File: config.mk
export PLATFORM = ihp-sg13g2
export DESIGN_NAME = jtag_tap_ctrl
export DESIGN_NICKNAME = d
export VERILOG_FILES = /design/src/rtl/jtag_tap_pkg.sv /design/src/rtl/jtag_tap_fsm.sv /design/src/rtl/jtag_tap_ctrl.sv
export SDC_FILE = /design/constraint.sdc
export NUM_CORES = 1
export LEC_CHECK = 0
export ABC_AREA = 1
export ABC_CLOCK_PERIOD_IN_PS = 1100
export BUFFER_PORTS_ARGS = -buffer_cell sg13g2_buf_2
export CAP_MARGIN = 20
export CORE_ASPECT_RATIO = 0.7
export CORE_UTILIZATION = 41
export CTS_CLUSTER_SIZE = 8
export DETAILED_ROUTE_END_ITERATION = 10
export SLEW_MARGIN = 20
export SYNTH_ARGS = -nofsm -noshare
export SYNTH_HDL_FRONTEND = slang
export SYNTH_SLANG_ARGS = --single-unit
File: constraint.sdc
create_clock -name TCK -period 1.1 [get_ports TCK]
set_input_delay 0.165 -clock TCK [delete_from_list [all_inputs] [get_ports TCK]]
set_output_delay 0.165 -clock TCK [all_outputs]
set_load 0.005 [all_outputs]
File: src/rtl/jtag_tap_pkg.sv
// Shared types, default opcodes and the TAP next-state function for the JTAG TAP controller.
package jtag_tap_pkg;

  localparam int unsigned DEF_IRW       = 6;
  localparam logic [5:0]  DEF_USER_OP   = 6'h02;
  localparam logic [5:0]  DEF_IDCODE_OP = 6'h09;
  localparam logic [5:0]  BYPASS_OP     = 6'h3F;
  localparam logic [31:0] DEF_IDCODE    = 32'h0362D093;

  typedef enum logic [3:0] {
    TLR    = 4'hF,
    RTI    = 4'hC,
    SEL_DR = 4'h7,
    CAP_DR = 4'h6,
    SH_DR  = 4'h2,
    EX1_DR = 4'h1,
    PAU_DR = 4'h3,
    EX2_DR = 4'h0,
    UPD_DR = 4'h5,
    SEL_IR = 4'h4,
    CAP_IR = 4'hE,
    SH_IR  = 4'hA,
    EX1_IR = 4'h9,
    PAU_IR = 4'hB,
    EX2_IR = 4'h8,
    UPD_IR = 4'hD
  } tap_state_t;

  // IEEE 1149.1 state graph on TMS.
  function automatic tap_state_t tap_next(input tap_state_t s, input logic tms);
    tap_state_t n;
    n = s;
    case (s)
      TLR:    n = tms ? TLR    : RTI;
      RTI:    n = tms ? SEL_DR : RTI;
      SEL_DR: n = tms ? SEL_IR : CAP_DR;
      CAP_DR: n = tms ? EX1_DR : SH_DR;
      SH_DR:  n = tms ? EX1_DR : SH_DR;
      EX1_DR: n = tms ? UPD_DR : PAU_DR;
      PAU_DR: n = tms ? EX2_DR : PAU_DR;
      EX2_DR: n = tms ? UPD_DR : SH_DR;
      UPD_DR: n = tms ? SEL_DR : RTI;
      SEL_IR: n = tms ? TLR    : CAP_IR;
      CAP_IR: n = tms ? EX1_IR : SH_IR;
      SH_IR:  n = tms ? EX1_IR : SH_IR;
      EX1_IR: n = tms ? UPD_IR : PAU_IR;
      PAU_IR: n = tms ? EX2_IR : PAU_IR;
      EX2_IR: n = tms ? UPD_IR : SH_IR;
      UPD_IR: n = tms ? SEL_DR : RTI;
      default: n = TLR;
    endcase
    return n;
  endfunction

endpackage

File: src/rtl/jtag_tap_fsm.sv
// TAP state register and next-state logic only.
module jtag_tap_fsm
  import jtag_tap_pkg::*;
(
  input  logic       TCK,
  input  logic       RESET,
  input  logic       TMS,
  output tap_state_t state_o
);

  tap_state_t state_q;
  tap_state_t state_d;

  always_ff @(posedge TCK) begin
    if (RESET) state_q <= TLR;
    else       state_q <= state_d;
  end

  always_comb begin
    state_d = state_q;
    state_d = tap_next(state_q, TMS);
  end

  assign state_o = state_q;

endmodule

File: src/rtl/jtag_tap_ctrl.sv
// IEEE 1149.1 TAP controller with IR, IDCODE and BYPASS registers and BSCANE2-style strobes.
module jtag_tap_ctrl
  import jtag_tap_pkg::*;
#(
  parameter int unsigned       IRW       = DEF_IRW,
  parameter logic [IRW-1:0]    USER_OP   = IRW'(DEF_USER_OP),
  parameter logic [IRW-1:0]    IDCODE_OP = IRW'(DEF_IDCODE_OP),
  parameter logic [31:0]       IDCODE    = DEF_IDCODE
) (
  input  logic           TCK,
  input  logic           RESET,
  input  logic           TMS,
  input  logic           TDI,
  input  logic           TDO_USER,
  output logic           TDO,
  output logic           TDO_EN,
  output logic           CAPTURE,
  output logic           SHIFT,
  output logic           UPDATE,
  output logic           SEL,
  output logic           RUNTEST,
  output logic           TAP_RESET,
  output logic [IRW-1:0] IR_OUT
);

  tap_state_t state;
  tap_state_t state_nx;

  logic [IRW-1:0] ir_q, ir_d;
  logic [IRW-1:0] ir_sr_q, ir_sr_d;
  logic [31:0]    id_q, id_d;
  logic           byp_q, byp_d;
  logic           is_sel;
  logic           is_idcode;

  jtag_tap_fsm u_fsm (
    .TCK     (TCK),
    .RESET   (RESET),
    .TMS     (TMS),
    .state_o (state)
  );

  // Lookahead so the active IR already reads IDCODE_OP on the first TLR cycle.
  assign state_nx  = tap_next(state, TMS);
  assign is_sel    = (ir_q == USER_OP);
  assign is_idcode = (ir_q == IDCODE_OP);

  always_comb begin
    ir_d    = ir_q;
    ir_sr_d = ir_sr_q;
    id_d    = id_q;
    byp_d   = byp_q;
    case (state)
      CAP_IR: ir_sr_d = IRW'(1);
      SH_IR:  ir_sr_d = {TDI, ir_sr_q[IRW-1:1]};
      UPD_IR: ir_d    = ir_sr_q;
      CAP_DR: begin
        byp_d = 1'b0;
        if (is_idcode) id_d = IDCODE;
      end
      SH_DR: begin
        byp_d = TDI;
        if (is_idcode) id_d = {TDI, id_q[31:1]};
      end
      default: ;
    endcase
    if (state_nx == TLR) ir_d = IDCODE_OP;
  end

  always_ff @(posedge TCK) begin
    if (RESET) begin
      ir_q    <= IDCODE_OP;
      ir_sr_q <= IDCODE_OP;
      id_q    <= IDCODE;
      byp_q   <= 1'b0;
    end else begin
      ir_q    <= ir_d;
      ir_sr_q <= ir_sr_d;
      id_q    <= id_d;
      byp_q   <= byp_d;
    end
  end

  // Serial output mux; the user chain takes priority in Shift-DR.
  always_comb begin
    TDO = 1'b0;
    if (state == SH_IR) begin
      TDO = ir_sr_q[0];
    end else if (state == SH_DR) begin
      if (is_sel)         TDO = TDO_USER;
      else if (is_idcode) TDO = id_q[0];
      else                TDO = byp_q;
    end
  end

  assign TDO_EN    = (state == SH_IR) || (state == SH_DR);
  assign CAPTURE   = (state == CAP_DR);
  assign SHIFT     = (state == SH_DR);
  assign UPDATE    = (state == UPD_DR);
  assign RUNTEST   = (state == RTI);
  assign TAP_RESET = (state == TLR);
  assign SEL       = is_sel;
  assign IR_OUT    = ir_q;

endmodule

# After elaboration in Yosys (flattened, before gate mapping)
# Cells that the tools add are included.
# W data, S select, Z words.
# word_totals
regBits	49
latch_bits	0
ramBits	0
rom_bits	0
input_bits	5
wordCells	56
memories	0
# op_classes
add_sub_neg	0
mul	0
div_mod_pow	0
n_lt_le_gt_ge	0
eq_ne	20
shift	0
mux	22
bitwise	0
n_reduce_logical	9
# ops
op	n
$mux W32	2
$pmux W32 S2	1
$pmux W4 S12	1
$eq A4 B4 Y1 const B	9
$eq A4 B3 Y1 const B	4
$mux W2	6
$mux W3	4
$pmux W6 S2	1
$eq A4 B2 Y1 const B	2
$eq A6 B2 Y1 const B	1
$eq A6 B4 Y1 const B	1
$reduce_or A2 Y1	3
$mux W1	5
$eq A4 B1 Y1 const B	1
$logic_not A4 Y1	1
$mux W4	1
$ne A2 B2 Y1 const B	2
$reduce_bool A2 Y1	2
$reduce_and A3 Y1	1
$reduce_or A3 Y1	1
$pmux W1 S2	1
$logic_or A1 B1 Y1	1

# Logic depth before layout (Yosys ltp)
# depth
word_depth	5
mapped_depth	11

# Cells and area by module
# Synthesis repeated with hierarchy kept, for this count alone.
# unflattened
hier_cells	302
hier_area_um2	4726.3
# by_module_without_submodules
module	instances	cells_each	area_per_inst_um2	seq_area_each_um2
jtag_tap_ctrl	1	257	4196.5	2204.5
jtag_tap_fsm	1	45	529.8	196.0

# Worst setup path before layout
# OpenSTA, ideal clock, no wires.
# synth_path
path_type	reg2reg
start	reg ir_q[3], in the netlist IR_OUT[3]
end	reg id_q[15]
setup_time_ns	0.128
arrival_time_ns	0.874
setup_slack_ns	0.098
path_stages_with_launch	9
n_path_buf	1
path_cell_list	dfrbpq_1 -> nand2_1 -> inv_1 -> nand4_1 -> nor2_2 -> inv_2 -> buf_4 -> nand2_1 -> nand3_1
# synth_between
elab_chain_len	3
# synth_lines
element	line_no	source
start, declared	jtag_tap_ctrl.sv:29	logic [IRW-1:0] ir_q, ir_d;
start signal, assigned	jtag_tap_ctrl.sv:77	ir_q <= ir_d;
$eq A6 B4 Y1 *	jtag_tap_ctrl.sv:46	assign is_idcode = (ir_q == IDCODE_OP);
$ne A2 B2 Y1 (no source line)	n/a	
$reduce_and A3 Y1 (no source line) *	n/a	
end signal, assigned	jtag_tap_ctrl.sv:79	id_q <= id_d;
end, declared	jtag_tap_ctrl.sv:31	logic [31:0] id_q, id_d;
# Every way passes the cells marked *; elsewhere a longest branch is shown, timed or not.
# A chain may end at the register's enable or synchronous reset.

# Worst setup path after layout
# layout_path
start	reg ir_q[3], in the netlist IR_OUT[3]
end	reg id_q[19]
# Same word-level chain as after synthesis.

==> results.yml <==
outcome:
  outcome: "finished, violations left"
  violations: "setup timing"
worst_setup_path:
  critPathLaunchType: "flop"
  r2r_end: "id_q[19]"
  worst-setup-path-type: "reg -> reg"
  critPathLaunch: "IR_OUT[3]"
  end_kind: "flop"
  r2r_slack_ns: -0.12
  crit_required_ns: 1.20
  cp.arrival_ns: 1.32
  path_max_fanout: 8
  r2r-start: "IR_OUT[3]"
  reg2regPathDepth: 11
  crit_path_end: "id_q[19]"
routing:
  drc: 0
  viasPerCell: 5.13
  drt_iter0_markers: 54
  firstDrtPassIters: 4
  wl_um: 7540
  vias: 2048
  wire_per_inst_um: 18.9
  ant_nets: 0
yosys:
  synth_seq_cells: 49
  synth.top_cell.area_share_pct: 56.1
  synth_top_flop_cell: "dfrbpq_1"
  synth.avg_cell_area_um2: 15.5
  synth_area_leader_cell: "dfrbpq_1"
  synth_commonest_cells: "nand2_1 (70), dfrbpq_1 (49), nand3_1 (36), a21oi_1 (27), nor2_1 (22)"
  synthTopCellsByArea: "dfrbpq_1 (56%), nand2_1 (12%), nand3_1 (7.6%)"
  synth_most_common_cell: "nand2_1"
  yosysSeqAreaShare_pct: 56.1
  netlist_area_um2: 4280
  ys_types: 20
  synthCells: 276
  ys_warn_count: 1
final_layout:
  fill_cells: 557
  drive_gt1_share_pct: 24.8
  instances_no_fill: 399
  n_antenna_cell: 0
  syn_to_final_growth_pct: 37.5
  nets: 399
clocking:
  ctsLongestPathBuffers: 2
  cts_buffers: 9
  ctsHoldBuffers: 0
  cts_tree: "done"
  cts.sinks: 49
  cts-htree-levels: 3
  cts_root_buffer: "buf_4"
  cts.clk_slew.worst_paths_ns: 0.05
  clk_latency_ns: 0.23
sta:
  slew_viol_final: 0
  fin_ws_ns: -0.117
  finalSetupViolCount: 33
  layout_min_cycle_time_ns: 1.22
  finalHoldViolations: 0
  post-route-period-util_pct: 111
  fanout_violations: 0
  skew_ns: 0.00256
  relSlewSlack_pct: 92.4
  tightest_slew_ns: 0.189
  rsz0062_at_grt: "true"
  max_freq_mhz: 822
floorplanning:
  fp-row-count: 22
  die_w_um: 157
  core_um2: 10100
  initial_core_util_pct: 42.4
  ioPinCount: 19
  die_h_um: 120
  die-area_um2: 18900
  nWellTaps: 0
power:
  power_w: 0.00382
  leakagePower_nw: 302
  power_density_nw_per_um2: 649
  vdd_drop_max_mv: 9.79
grt:
  grt_pass1_vias: 2133
  grt_max_degree: 9
  grt_pass1_wl_um: 12000
  groute.usage.overall_pct: 5.51
  grt_overflow: 0
  antenna_found_initial: 0
place:
  dp_hpwl_um: 5360
  place_inst: 366
  post-place-ws_ns: -0.0337
  finalWeightedCongestion: 0.450
  place.port_buffers: 18
job:
  max-cap-violations: 0
hold_path:
  holdCritPathClass: "in -> reg"
-- power by group --
| group | internal, W | switching, W |
|---|---|---|
| Clock | 0.000321 | 0.000404 |
| Combinational | 0.000290 | 0.000344 |
| Sequential | 0.00242 | 0.0000384 |
| Total | 0.00303 | 0.000786 |
-- metrics by stage --
step | setup TNS [ns] | util [%] | hold WS, ns | instance area, um^2
finish | -2.15 | 58.3 | 0.0883 | 5880
global route | -6.02 | 58.3 | 0.0781 | 5880
CTS | -1.41 | 52.6 | 0.0801 | 5310
detailed placement | -0.136 | 49.1 | 0.293 | 4960
global placement | -0.523 | 49.1 | 0.293 | 4960
floorplan | 0 | - | 0.282 | 4630
-- flip-flops by register name, summed over array words and instances, names as in the netlist --
name	count
id_q	32
IR_OUT	6
ir_sr_q	6
u_fsm.state_o	4
byp_q	1
-- kinds of logic (layout without fill, tap and decap cells) --
group                  count (synthesis)  count (layout)  share of synthesized area [%]
AND/OR/NAND/NOR                      143             143                           26.6
flip-flops                            49              49                           56.1
AO/OA/AOI/OAI                         48              48                           10.4
buffers and inverters                 35             110                           6.70
other                                  1              49                          0.170
-- how the worst min path moves through the flow --
stage / depth (start not counted) / slack (ns) / startpoint / end
after floorplan: 2 / 0.28 / id_q[11] / id_q[10]
after global placement: 2 / 0.29 / id_q[11] / id_q[10]
after detailed placement: 2 / 0.29 / id_q[10] / id_q[9]
after CTS: 2 / 0.08 / RESET / ir_sr_q[2]
after global routing: 2 / 0.08 / RESET / ir_sr_q[2]
final: 2 / 0.09 / RESET / ir_sr_q[2]
-- worst max-delay path: stages (launching register included) --
cell      delay, ns
dfrbpq_2       0.20
nand2_2        0.05
inv_2          0.03
nand4_1        0.14
buf_1          0.10
buf_2          0.08
nor2_2         0.07
buf_8          0.12
buf_16         0.09
buf_16         0.07
nand3_1        0.06
a21oi_1        0.08
-- layout by cell type (no fill, tap or decap) --
| cell type | count |
|---|---|
| nand2_1 | 54 |
| tiehi | 49 |
| dfrbpq_1 | 42 |
| nand3_1 | 36 |
| buf_1 | 28 |
| a21oi_1 | 27 |
| buf_2 | 25 |
| inv_1 | 22 |
| nand2_2 | 17 |
| o21ai_1 | 15 |
| nor2_2 | 13 |
| buf_8 | 13 |
| nor2_1 | 12 |
| buf_4 | 10 |
| buf_16 | 8 |
| dfrbpq_2 | 7 |
| a22oi_1 | 6 |
| nor3_1 | 4 |
| inv_2 | 2 |
| nand2b_1 | 2 |
| nor2b_1 | 2 |
| inv_4 | 1 |
| nand4_1 | 1 |
| nor2b_2 | 1 |
| inv_16 | 1 |
| nor3_2 | 1 |
-- cell type report --
type | instances | area [um^2] | area share, %
flip-flops and latches | 49 | 2410 | 41.0
multi-input cells | 191 | 1690 | 28.7
repair buffers | 75 | 1110 | 18.9
tie cells | 49 | 356 | 6.04
inverters | 19 | 142 | 2.41
clock buffers | 9 | 131 | 2.22
clock inverters | 7 | 38.1 | 0.648
-- what timing repair did --
item	4_1_cts	5_1_grt
setup endpoints to repair	33	46
setup buffers	12	10
pin swaps	6	13
resized for setup	26	68
-- metal layers --
metal	routed length (um)	track usage, %	up-vias
Metal1	-	-	1141
Metal4	156	0	0
Metal3	3600	10.2	31
Metal2	3780	11.9	876
Metal5	0	0	-
Note: power is estimated with default switching activity, not from simulation.
